File: src/rtl/chroma_blob_tracker.sv
// Per-frame statistics of chroma-key matched pixels (count, coordinate sums, bounding box)
// with a sequential restoring divider that turns the sums into a centroid at each frame end.
module chroma_blob_tracker #(
    parameter int H_ACTIVE   = 1024,
    parameter int V_ACTIVE   = 768,
    parameter int MIN_PIXELS = 64
) (
    input  logic        clk,
    input  logic        rst,
    input  logic        vsync,
    input  logic        blank,
    input  logic [10:0] hcount,
    input  logic [9:0]  vcount,
    input  logic        chroma_key_match,
    output logic [10:0] centroid_x,
    output logic [9:0]  centroid_y,
    output logic [10:0] bbox_x_min,
    output logic [10:0] bbox_x_max,
    output logic [9:0]  bbox_y_min,
    output logic [9:0]  bbox_y_max,
    output logic [19:0] pixel_count,
    output logic        object_found,
    output logic        result_valid,
    output logic        busy,
    output logic        overrun
);

    // state  | meaning
    // IDLE   | accumulating, waiting for frame end
    // DIV_X  | dividing sum_x by count, one quotient bit per cycle
    // DIV_Y  | dividing sum_y by count
    // FINISH | publish snapshot and quotients
    typedef enum logic [1:0] {IDLE, DIV_X, DIV_Y, FINISH} state_t;

    localparam logic [10:0] H_LIM      = 11'(H_ACTIVE);
    localparam logic [9:0]  V_LIM      = 10'(V_ACTIVE);
    localparam logic [10:0] X_MIN_INIT = 11'(H_ACTIVE - 1);
    localparam logic [9:0]  Y_MIN_INIT = 10'(V_ACTIVE - 1);
    localparam logic [19:0] MIN_CNT    = 20'(MIN_PIXELS);
    localparam logic [4:0]  ITER_LAST  = 5'd29;

    state_t state, state_nxt;

    logic        vsync_q;
    logic        frame_end;
    logic        pix_ok;

    logic [19:0] cnt;
    logic [29:0] sx, sy;
    logic [10:0] x_min, x_max;
    logic [9:0]  y_min, y_max;

    logic [19:0] w_cnt;
    logic [29:0] w_sy;
    logic [10:0] w_x_min, w_x_max;
    logic [9:0]  w_y_min, w_y_max;
    logic [29:0] div_q;
    logic [19:0] rem;
    logic [4:0]  iter;
    logic [10:0] q_x;
    logic [9:0]  q_y;

    logic [20:0] trial;
    logic        fits;
    logic [19:0] rem_nxt;
    logic [29:0] quo_nxt;
    logic        last_iter;
    logic        w_found;

    logic        snap_load;
    logic        div_step;
    logic        publish;

    assign frame_end = vsync_q & ~vsync;
    assign pix_ok    = ~blank & chroma_key_match & (hcount < H_LIM) & (vcount < V_LIM);
    assign last_iter = (iter == 5'd0);
    assign w_found   = (w_cnt >= MIN_CNT);

    // One restoring step: shift in the next dividend bit, subtract if it fits.
    assign trial   = {rem, div_q[29]};
    assign fits    = (trial >= {1'b0, w_cnt});
    assign rem_nxt = fits ? (trial[19:0] - w_cnt) : trial[19:0];
    assign quo_nxt = {div_q[28:0], fits};

    always_ff @(posedge clk or posedge rst) begin
        if (rst) begin
            state <= IDLE;
        end else begin
            state <= state_nxt;
        end
    end

    always_comb begin
        state_nxt = state;
        case (state)
            IDLE: begin
                if (frame_end) begin
                    state_nxt = (cnt >= MIN_CNT) ? DIV_X : FINISH;
                end
            end
            DIV_X:   if (last_iter) state_nxt = DIV_Y;
            DIV_Y:   if (last_iter) state_nxt = FINISH;
            FINISH:  state_nxt = IDLE;
            default: state_nxt = IDLE;
        endcase
    end

    always_comb begin
        busy      = (state != IDLE);
        snap_load = (state == IDLE) && frame_end;
        div_step  = (state == DIV_X) || (state == DIV_Y);
        publish   = (state == FINISH);
    end

    // Accumulators run in every state; a frame end restarts them, seeded by the current pixel.
    always_ff @(posedge clk or posedge rst) begin
        if (rst) begin
            vsync_q <= 1'b1;
            cnt     <= '0;
            sx      <= '0;
            sy      <= '0;
            x_min   <= X_MIN_INIT;
            x_max   <= '0;
            y_min   <= Y_MIN_INIT;
            y_max   <= '0;
        end else begin
            vsync_q <= vsync;
            if (frame_end) begin
                cnt   <= pix_ok ? 20'd1 : 20'd0;
                sx    <= pix_ok ? 30'(hcount) : 30'd0;
                sy    <= pix_ok ? 30'(vcount) : 30'd0;
                x_min <= pix_ok ? hcount : X_MIN_INIT;
                x_max <= pix_ok ? hcount : 11'd0;
                y_min <= pix_ok ? vcount : Y_MIN_INIT;
                y_max <= pix_ok ? vcount : 10'd0;
            end else if (pix_ok) begin
                if (cnt != '1) cnt <= cnt + 20'd1;
                sx <= sx + 30'(hcount);
                sy <= sy + 30'(vcount);
                if (hcount < x_min) x_min <= hcount;
                if (hcount > x_max) x_max <= hcount;
                if (vcount < y_min) y_min <= vcount;
                if (vcount > y_max) y_max <= vcount;
            end
        end
    end

    always_ff @(posedge clk or posedge rst) begin
        if (rst) begin
            w_cnt   <= '0;
            w_sy    <= '0;
            w_x_min <= '0;
            w_x_max <= '0;
            w_y_min <= '0;
            w_y_max <= '0;
            div_q   <= '0;
            rem     <= '0;
            iter    <= '0;
            q_x     <= '0;
            q_y     <= '0;
        end else if (snap_load) begin
            w_cnt   <= cnt;
            w_sy    <= sy;
            w_x_min <= x_min;
            w_x_max <= x_max;
            w_y_min <= y_min;
            w_y_max <= y_max;
            div_q   <= sx;
            rem     <= '0;
            iter    <= ITER_LAST;
        end else if (div_step) begin
            div_q <= quo_nxt;
            rem   <= rem_nxt;
            iter  <= iter - 5'd1;
            if (last_iter) begin
                if (state == DIV_X) begin
                    q_x   <= quo_nxt[10:0];
                    div_q <= w_sy;
                    rem   <= '0;
                    iter  <= ITER_LAST;
                end else begin
                    q_y <= quo_nxt[9:0];
                end
            end
        end
    end

    always_ff @(posedge clk or posedge rst) begin
        if (rst) begin
            centroid_x   <= '0;
            centroid_y   <= '0;
            bbox_x_min   <= '0;
            bbox_x_max   <= '0;
            bbox_y_min   <= '0;
            bbox_y_max   <= '0;
            pixel_count  <= '0;
            object_found <= 1'b0;
            result_valid <= 1'b0;
            overrun      <= 1'b0;
        end else begin
            result_valid <= publish;
            overrun      <= frame_end && (state != IDLE);
            if (publish) begin
                pixel_count  <= w_cnt;
                object_found <= w_found;
                centroid_x   <= w_found ? q_x : 11'd0;
                centroid_y   <= w_found ? q_y : 10'd0;
                bbox_x_min   <= w_found ? w_x_min : 11'd0;
                bbox_x_max   <= w_found ? w_x_max : 11'd0;
                bbox_y_min   <= w_found ? w_y_min : 10'd0;
                bbox_y_max   <= w_found ? w_y_max : 10'd0;
            end
        end
    end

endmodule

File: config.mk
export PLATFORM = asap7
export DESIGN_NAME = chroma_blob_tracker
export DESIGN_NICKNAME = d
export VERILOG_FILES = /design/src/rtl/chroma_blob_tracker.sv
export SDC_FILE = /design/constraint.sdc
export NUM_CORES = 1
export LEC_CHECK = 0
export ABC_AREA = 1
export BUFFER_PORTS_ARGS = -buffer_cell BUFx2_ASAP7_75t_R
export CAP_MARGIN = 30
export CELL_PAD_IN_SITES_DETAIL_PLACEMENT = 0
export CELL_PAD_IN_SITES_GLOBAL_PLACEMENT = 1
export CORE_MARGIN = 2.5
export CORE_UTILIZATION = 51
export CORNER = BC
export DETAILED_ROUTE_END_ITERATION = 10
export MAX_ROUTING_LAYER = M5
export PLACE_DENSITY_LB_ADDON = 0.1
export REMOVE_ABC_BUFFERS = 1
export SYNTH_ARGS = -nofsm -noshare
export SYNTH_HDL_FRONTEND = slang
export SYNTH_SLANG_ARGS = --single-unit
export TNS_END_PERCENT = 100
File: constraint.sdc
# times in ps, capacitances in fF
create_clock -name clk -period 1240 [get_ports clk]
set_input_delay 186 -clock clk [delete_from_list [all_inputs] [get_ports clk]]
set_output_delay 186 -clock clk [all_outputs]
set_load 0.5 [all_outputs]
==> out/qor.csv, run 1 <==
metric,value,unit
simple-gate share of the synthesized area,20.5,%
CP Cell Sequence,BUFx2 -> NOR2x2 -> AND2x4 -> NOR2x1 -> NAND2x1 -> INVx2 -> OAI21x1 -> OAI22x1,
largest family of logic cells by synthesized area,compound AO/OA/AOI/OAI gates,
total gr overflow,0,
CP top delay family,simple AND/OR/NAND/NOR gates,
violated checks,max-slew violations,
RSZ-0062 raised after global routing,false,
Clock Path Buffers,3,
drc violations,0,
M4 routed WL,546,um
ys flop type,DFFASRHQNx1,
DP Wirelength,5140,um
max_cap viols,0,
setup TNS,0,ps
cts bufs inserted,22,
Die Ht,30.6,um
CP required,1300,ps
outcome,"complete, but fails checks",
drt initial violations,378,
Area Growth Syn to Fin,10.4,%
CP max-delay cell,NOR2x1,
Root Driver,BUFx8,
CP bufs+invs,2,
CP Class,input pin to flop,
final setup vio count,0,
synthesis-stage register bit count,379,
VDD IR-drop max,1.68,mV
synthesized-area fraction occupied by adder cells,0.654,%
M3 routed WL,3510,um
n_diodes,0,
fin nets,2888,
antenna-violating nets left,0,
crit path max fanout,71,
die width,30.6,um
H-tree levels,1,
commonest cells in the netlist,"INVx1 (407), DFFASRHQNx1 (379), NOR2x1 (292)",
layout cell share with drive strength beyond 1,15.6,%
CP peak stage delay,111,ps
GPL Wtd Cong,0.635,
clk_skew,9.97,ps
CTS hold repair buffers,0,
worst skew pair latency,79,ps
PortBufs,112,
DR WL/cell,2.28,um
"top cells by area, synth","DFFASRHQNx1 (43%), NOR2x1 (7.6%), OAI21x1 (7.0%)",
top-count cell post-synth,INVx1,
Crit. End Element,flop,
Post-synth ARST share,100,%
CTS tree,done,
Vias/cell,7.17,
sequential share of the synthesized area,43.0,%
CTS sink cnt,379,
die area,936,um^2
Mapped Area,334,um^2
number of distinct library cells after synthesis,43,
Clock Pin Slew Worst Setup and Hold Paths,17,ps
XOR/XNOR Fraction of Synth Area,4.18,%
total length of routed wires,7080,um
# placed instances,3071,
Pre-Repair DR Iteration Count,4,
Final Hold Vio Count,0,
minimum clock period,486,ps
wl on M2,2870,um
Max Freq,2060,MHz
PostCTS Resize Cnt,0,
Rel. slew slack,-14.5,%
Row Count,94,
Leak,177,nW
Gate Count Post-Synth,2441,
max-slew violation count,34,
pin count of the biggest net entering global routing,106,
setup repair bufs after CTS,0,
compound-gate portion of the synthesized area,23.2,%
Critical Path Source Type,input pin,
Fillers,3555,
power per standard cell area,4900,mW/mm^2
Final Cycle Share,39.2,%
Final Non-Filler Cells,3109,
Avg Inst Size Synth,0.137,um^2
I/O pin total,113,
first-pass GRT wire length,11100,um
post-synth top area cell,DFFASRHQNx1,
initial core utilization,51.6,%
Worst Tran Pin Value,366,ps
area of the core,648,um^2
Global Route Usage Sum,11.6,%
Arrival @ worst endpoint,546,ps
synth warn,1,
area share of the largest cell type after synthesis,43.0,%
HP Class,flop to flop,
Vias,22300,
vias in the first global route,20300,
## cell families after synthesis
logic type,after synthesis
buffers and inverters,538
DFF,379
and+or+nand+nor,732
AOI/OAI and AO/OA,689
adders and majority gates,15
other,1
xor gates and xnor gates,87
## flip-flops by register name, indices dropped and copies added, names as in the netlist, 11 cells and up
signal	flops
div_q	30
sx	30
sy	30
w_sy	30
cnt	20
pixel_count	20
rem	20
w_cnt	20
bbox_x_max	11
bbox_x_min	11
centroid_x	11
q_x	11
w_x_max	11
w_x_min	11
x_max	11
x_min	11
## placed cells by master, fill, tap and decap left out, drive strengths merged, types with 2 or more instances in the layout
cell type / Yosys / routed
INV: 422 / 428
DFFASRHQN: 379 / 379
TIEHI: 1 / 379
NOR2: 304 / 304
AO21: 213 / 213
OAI21: 201 / 201
NAND2: 201 / 201
BUF: 116 / 163
AOI21: 87 / 87
AND2: 84 / 84
OAI22: 75 / 75
AND3: 70 / 70
XOR2: 60 / 60
OA22: 29 / 29
OA21: 28 / 28
AO32: 28 / 28
XNOR2: 27 / 27
NAND3: 25 / 25
NOR3: 18 / 18
AOI22: 12 / 12
MAJ: 12 / 12
AND4: 10 / 10
AO221: 9 / 9
OR4: 8 / 8
OR3: 6 / 6
AO22: 5 / 5
AND5: 3 / 3
FA: 3 / 3
OR5: 2 / 2
OA211: 2 / 2
## layout make-up
cell class | instances | area [um^2] | area share (%)
multi-input combinational | 1523 | 163 | 44.0
sequential | 379 | 144 | 38.9
inverter | 422 | 18.7 | 5.08
tie | 379 | 16.6 | 4.49
timing repair buffer | 132 | 11.4 | 3.09
clock buffer | 31 | 8.34 | 2.26
tap | 236 | 6.88 | 1.86
clock inverter | 7 | 0.991 | 0.269
## worst paths after layout
path / start / to / slack [ps] / cells after the start
max: vsync / rem[5]$_DFFE_PP0P_ / 754 / 8
min reg2reg: q_x[5]$_DFFE_PP0P_ / centroid_x[5]$_DFFE_PP0P_ / 31 / 1
min: q_x[5]$_DFFE_PP0P_ / centroid_x[5]$_DFFE_PP0P_ / 31 / 1
min in group asynchronous: rst / div_q[23]$_DFFE_PP0P_ / 124 / 2
max reg2reg: vsync_q$_DFF_PP1_ / rem[5]$_DFFE_PP0P_ / 832 / 7
max in group asynchronous: rst / x_min[7]$_DFFE_PP1P_ / 904 / 3
## power by group
part	leakage (nW)	internal, mW	switching [mW]	total [mW]
sequential	39.9	0.498	0.0918	0.589
combinational	128	0.352	0.499	0.851
clock	8.95	0.195	0.172	0.368
total	177	1.04	0.763	1.81
## per-layer routing
layer | track usage, % | share of wire, % | vias to the layer above
M1 | - | - | 8312
M2 | 22.2 | 41 | 12800
M3 | 18.3 | 50 | 1103
M4 | 1.47 | 7.7 | 133
M5 | 1.41 | 2.1 | 0
M6 | - | 0 | 0
M7 | - | 0 | -
## per-stage QoR
stage	instance area [um^2]	total power, mW	util, %	hold slack, ps	setup WS, ps
final	369	1.81	56.9	30.8	754
after global routing	369	1.87	56.9	33.8	750
after detailed placement	360	1.45	55.5	38.2	683
after CTS	369	1.82	56.9	31.6	755
after global placement	358	1.43	55.2	38.0	685
after floorplan	341	1.32	-	36.3	55.4
Power figures use the tool's default switching activity.
==> inputs of run 2 (changes only) <==
==> constraint.sdc (replaced) <==
# times in ps, capacitances in fF
create_clock -name clk -period 510 [get_ports clk]
set_input_delay 76.5 -clock clk [delete_from_list [all_inputs] [get_ports clk]]
set_output_delay 76.5 -clock clk [all_outputs]
set_load 0.5 [all_outputs]
==> run 2 against run 1 <==
Net effect: the run now ends clean; clock-buffer cell count decreased by 1; design area decreased by 0.10%; hold slack worse by 22 ps; die area unchanged; global-route usage decreased by 0.11 points; clock power rose by 130%; sequential power increased by 140%; critical path depth grew 1; register-to-register slack lost 640 ps; clock skew shrank 1.4 ps; utilization fell by 0.059 points; non-clock buffer count up 9; critical path type is now flop to flop; critical endpoint is now div_q[0]$_DFFE_PP0P_; largest cell class unchanged.
==> out/qor.csv, run 2 (synthesis gave the netlist of run 1 again) <==
metric,value,unit,change
RSZ-0062 raised after global routing,false,,
Reg2Reg Depth,9,,+2
Rel. slew slack,28.8,%,+43 points
n_diodes,0,,unchanged
total length of routed wires,6990,um,-1.2%
hold endpoint,vsync_q$_DFF_PP1_,,
DR WL/cell,2.24,um,-1.4%
PortBufs,112,,unchanged
CP required,565,ps,-735 ps
final setup vio count,0,,unchanged
vias in the first global route,20000,,-1.3%
reg2reg start,rem[1]$_DFFE_PP0P_,,
die area,936,um^2,unchanged
CTS tree,done,,
CP Class,flop to flop,,
worst skew pair latency,73,ps,-5 ps
power per standard cell area,11800,mW/mm^2,+140%
crit path max fanout,14,,-80%
cts bufs inserted,22,,unchanged
first-pass GRT wire length,11000,um,-0.89%
final core occ,56.9,%,-0.059 points
setup repair bufs after CTS,0,,unchanged
Final Power,4.34,mW,+140%
CP peak stage delay,57,ps,-54 ps
Die Ht,30.6,um,unchanged
CP max-delay cell,NAND2x1,,
fin nets,2897,,+0.31%
Area Growth Syn to Fin,10.3,%,
"most common cell after layout, fill and taps aside",INVx1,,
post-route design area,369,um^2,-0.10%
die width,30.6,um,unchanged
initial core utilization,51.6,%,unchanged
HP Class,input pin to flop,,
Clock Path Buffers,3,,unchanged
antenna-violating nets left,0,,unchanged
Fillers,3623,,+1.9%
clk_skew,8.61,ps,-1.36 ps
CTS sink cnt,379,,unchanged
outcome,"finished, final reports clean",,
Row Count,94,,unchanged
Final Cycle Share,62.8,%,
Global Route Usage Sum,11.5,%,-0.11 points
worst hold start,vsync,,
area of the core,648,um^2,unchanged
Vias/cell,7.11,,-0.86%
PostCTS Resize Cnt,0,,unchanged
VDD IR-drop max,5.93,mV,+250%
Worst Tran Pin Value,228,ps,-138 ps
Max Freq,3120,MHz,
hold_ws,8.42,ps,-22.4 ps
Final Hold Vio Count,0,,unchanged
Clock Pin Slew Worst Setup and Hold Paths,13,ps,-5 ps
Vias,22200,,-0.61%
drt initial violations,462,,+22%
Pre-Repair DR Iteration Count,4,,unchanged
most frequent cells in the layout,"INVx1 (405), DFFASRHQNx1 (379), TIEHIx1 (379)",,
FF-to-FF setup slack,190,ps,-642 ps
CTS hold repair buffers,0,,unchanged
total gr overflow,0,,unchanged
Arrival @ worst endpoint,375,ps,-171 ps
I/O pin total,113,,unchanged
pin count of the biggest net entering global routing,94,,-11%
CP Cell Sequence,INVx1 -> NOR2x1 -> AOI21x1 -> AO21x1 -> NAND3x1 -> NAND2x1 -> INVx2 -> NAND2x1 -> AO21x1,,
Post-DP Area,360,um^2,about the same
drc violations,0,,unchanged
max_cap viols,0,,unchanged
H-tree levels,1,,unchanged
max-slew violation count,0,,-100%
Crit. End Element,flop,,
layout cell share with drive strength beyond 1,15.8,%,+0.23 points
DP Wirelength,5180,um,+0.73%
Hold Path Stages,1,,unchanged
GPL Wtd Cong,0.623,,-2.0%
Critical Path Source Type,flop,,
Worst R2R End,div_q[0]$_DFFE_PP0P_,,
minimum clock period,320,ps,
Leak,177,nW,-0.14%
Root Driver,BUFx8,,
[run 2: changes by cell type in the layout (fill, tap and decap cells not counted), moves of 2 or more]
cell / change
INVx3: +4
INVx5: -4
BUFx8: +2
BUFx6f: +3
BUFx12: -5
BUFx3: +10
[run 2: cell type report]
type / instances / area (um^2) / share of cell area (%)
inverters: 422 / 18.7 / 5.08
clock buffers: 30 / 8.08 / 2.19
tie cells: 379 / 16.6 / 4.50
repair buffers: 141 / 11.7 / 3.17
well taps: 236 / 6.88 / 1.87
multi-input cells: 1523 / 163 / 44.1
clock inverters: 7 / 0.583 / 0.158
flip-flops and latches: 379 / 144 / 39.0
[run 2: worst max path at each step]
stage                             from              endpoint  slack (ps)  cells past startpoint
floorplan                          rst     vsync_q$_DFF_PP1_        -565                      1
global placement            hcount[10]  y_min[7]$_DFFE_PP1P_         151                     11
detailed placement          hcount[10]  x_max[5]$_DFFE_PP0P_         150                      9
CTS                 rem[1]$_DFFE_PP0P_  div_q[0]$_DFFE_PP0P_         191                      9
global route        rem[1]$_DFFE_PP0P_  div_q[0]$_DFFE_PP0P_         174                      9
finish              rem[1]$_DFFE_PP0P_  div_q[0]$_DFFE_PP0P_         190                      9
[run 2: per-stage QoR]
stage                     setup TNS (ps)  worst slack (ps)  std cells
after floorplan                  -167176              -565       2703
after global placement                 0               151       3076
after detailed placement               0               150       3079
after CTS                              0               191       3116
after global routing                   0               174       3117
final                                  0               190       3117
[run 2: layer usage]
metal | vias up | wire length (um) | GRT usage, % | share of wire [%]
M7 | - | 0 | - | 0
M6 | 0 | 0 | - | 0
M5 | 0 | 148 | 1.33 | 2.1
M4 | 110 | 552 | 1.59 | 7.9
M3 | 979 | 3450 | 18.0 | 49
M2 | 12800 | 2840 | 22.0 | 41
M1 | 8329 | - | - | -
[run 2: critical path: cells and delay by family, from the launching register on]
family / cells / cell delay (ps)
buffers and inverters: 2 / 71
flip-flops: 1 / 53
AO/OA/AOI/OAI: 3 / 62
AND/OR/NAND/NOR: 4 / 112
[run 2: report_power, final]
| group | total (mW) | internal [mW] | switching (mW) |
|---|---|---|---|
| registers | 1.43 | 1.21 | 0.223 |
| clock network | 0.855 | 0.451 | 0.404 |
| logic | 2.05 | 0.845 | 1.21 |
| total | 4.34 | 2.51 | 1.83 |
==> inputs of run 3 (changes only) <==
==> constraint.sdc (replaced) <==
# times in ps, capacitances in fF
create_clock -name clk -period 330 [get_ports clk]
set_input_delay 49.5 -clock clk [delete_from_list [all_inputs] [get_ports clk]]
set_output_delay 49.5 -clock clk [all_outputs]
set_load 0.5 [all_outputs]
==> run 3 against run 2 <==
Net effect: via count up 0.53%; first-iteration DRC count up 22%; non-clock buffer count up 40; largest cell class unchanged; sequential share of layout area down 0.41 points; utilization up 0.61 points; clock power up 61%; hold slack worse by 4.1 ps; clock-buffer cell count unchanged; design area up 1.1%.
==> out/qor.csv, run 3 (synthesis gave the netlist of run 1 again) <==
metric,value,unit,change
outcome,"finished, final reports clean",,
vias in the first global route,20300,,+1.5%
Vias,22300,,+0.53%
Area Growth Syn to Fin,11.5,%,
Final Hold Vio Count,0,,unchanged
Worst R2R End,div_q[18]$_DFFE_PP0P_,,
pin count of the biggest net entering global routing,56,,-40%
CTS tree,done,,
Pre-Repair DR Iteration Count,4,,unchanged
"most common cell after layout, fill and taps aside",INVx1,,
GPL Wtd Cong,0.656,,+5.3%
final setup vio count,0,,unchanged
fin nets,2937,,+1.4%
Rel. slew slack,54.6,%,+26 points
drc violations,0,,unchanged
total length of routed wires,6990,um,-0.13%
Register Area,144,um^2,unchanged
Post-DP Area,363,um^2,+0.77%
reg2reg start,vsync_q$_DFF_PP1_,,
die area,936,um^2,unchanged
setup ws final,37.3,ps,-153 ps
total gr overflow,0,,unchanged
Die Ht,30.6,um,unchanged
Row Count,94,,unchanged
H-tree levels,1,,unchanged
Critical Path Source Type,flop,,
minimum clock period,293,ps,
Worst Tran Pin Value,145,ps,-82.6 ps
DP Wirelength,5340,um,+3.1%
Leak,181,nW,+2.0%
area of the core,648,um^2,unchanged
Max Freq,3420,MHz,
max-slew violation count,0,,unchanged
footprint of the multi-input gates,163,um^2,unchanged
first-pass GRT wire length,11000,um,+0.26%
pre-CTS setup slack,29.9,ps,-120 ps
most frequent cells in the layout,"INVx1 (405), DFFASRHQNx1 (379), TIEHIx1 (379)",,
initial core utilization,51.6,%,unchanged
Clock Path Buffers,3,,unchanged
crit path max fanout,49,,+35
VDD IR-drop max,7.23,mV,+22%
n_diodes,0,,unchanged
PostCTS Resize Cnt,0,,unchanged
Fillers,3488,,-3.7%
cts bufs inserted,22,,unchanged
CTS sink cnt,379,,unchanged
HP Class,input pin to async pin,,
antenna-violating nets left,0,,unchanged
CP required,281,ps,-284 ps
Crit. End Element,output pin,,
die width,30.6,um,unchanged
Global Route Usage Sum,11.5,%,+0.034 points
power per standard cell area,18200,mW/mm^2,+55%
FF-to-FF setup slack,45,ps,-145 ps
Vias/cell,7.05,,-0.84%
layout cell share with drive strength beyond 1,17.1,%,+1.2 points
setup repair bufs after CTS,0,,unchanged
PortBufs,112,,unchanged
RSZ-0062 raised after global routing,false,,
CTS hold repair buffers,10,,+10
Final Cycle Share,88.7,%,
Arrival @ worst endpoint,243,ps,-131 ps
Root Driver,BUFx8,,
CP Class,flop to output pin,,
DR WL/cell,2.21,um,-1.5%
worst skew pair latency,72,ps,about the same
max_cap viols,0,,unchanged
clk_skew,7.39,ps,-1.22 ps
post-route design area,373,um^2,+1.1%
drt initial violations,562,,+22%
Reg2Reg Depth,6,,-3
Clock Pin Slew Worst Setup and Hold Paths,17,ps,+4 ps
I/O pin total,113,,unchanged
## run 3: cell count changes in the layout (fill, tap and decap cells not counted), sizes merged
cell	previous run	this run
INV	429	431
BUF	171	211
CKINVDC	0	1
## run 3: metal layers
metal  up-vias  track usage (%)  routed length, um
M4         119             1.62                535
M5           0             1.25                141
M1        8412                -                  -
M7           -                -                  0
M2       12800             21.8               2830
M3         954             18.3               3480
M6           0                -                  0
## run 3: stage by stage
stage               TNS [ps]  power [mW]  hold slack [ps]  utilization, %  instances
floorplan            -276329        4.96             36.3               -       2703
global placement           0        5.42             38.0            55.9       3110
detailed placement         0        5.45             38.4            55.9       3110
CTS                        0        6.82           0.0900            57.5       3160
global route               0        7.05            0.215            57.5       3160
finish                     0        6.79             4.32            57.5       3160
## run 3: worst max-delay path, cell delays in order (launching register included)
cell,delay (ps)
DFFASRHQNx1,60
AND2x2,27
BUFx3,39
INVx1,15
BUFx2,16
## run 3: area by class of cell
cell class	instances	share of cell area [%]
flip-flops and latches	379	38.6
multi-input cells	1523	43.6
inverters	422	5.03
tie cells	379	4.45
repair buffers	181	3.99
well taps	236	1.85
clock buffers	30	2.21
clock inverters	10	0.313
## run 3: how the worst max path moves through the flow
| stage | cells past startpoint | start | to | slack [ps] |
|---|---|---|---|---|
| 2_1_floorplan | 1 | rst | vsync_q$_DFF_PP1_ | -718 |
| 3_3_place_gp | 8 | vsync | div_q[26]$_DFFE_PP0P_ | 38 |
| 3_5_place_dp | 8 | vsync | div_q[26]$_DFFE_PP0P_ | 30 |
| 4_1_cts | 4 | state[0]$_DFFE_PP0P_ | busy | 39 |
| 5_1_grt | 4 | state[0]$_DFFE_PP0P_ | busy | 32 |
| 6_report | 4 | state[0]$_DFFE_PP0P_ | busy | 37 |
## run 3: power breakdown
| group | internal [mW] | switching (mW) | leakage [nW] |
|---|---|---|---|
| Combinational | 1.32 | 1.88 | 132 |
| Sequential | 1.87 | 0.343 | 39.9 |
| Clock | 0.725 | 0.655 | 8.95 |
| Total | 3.92 | 2.87 | 181 |
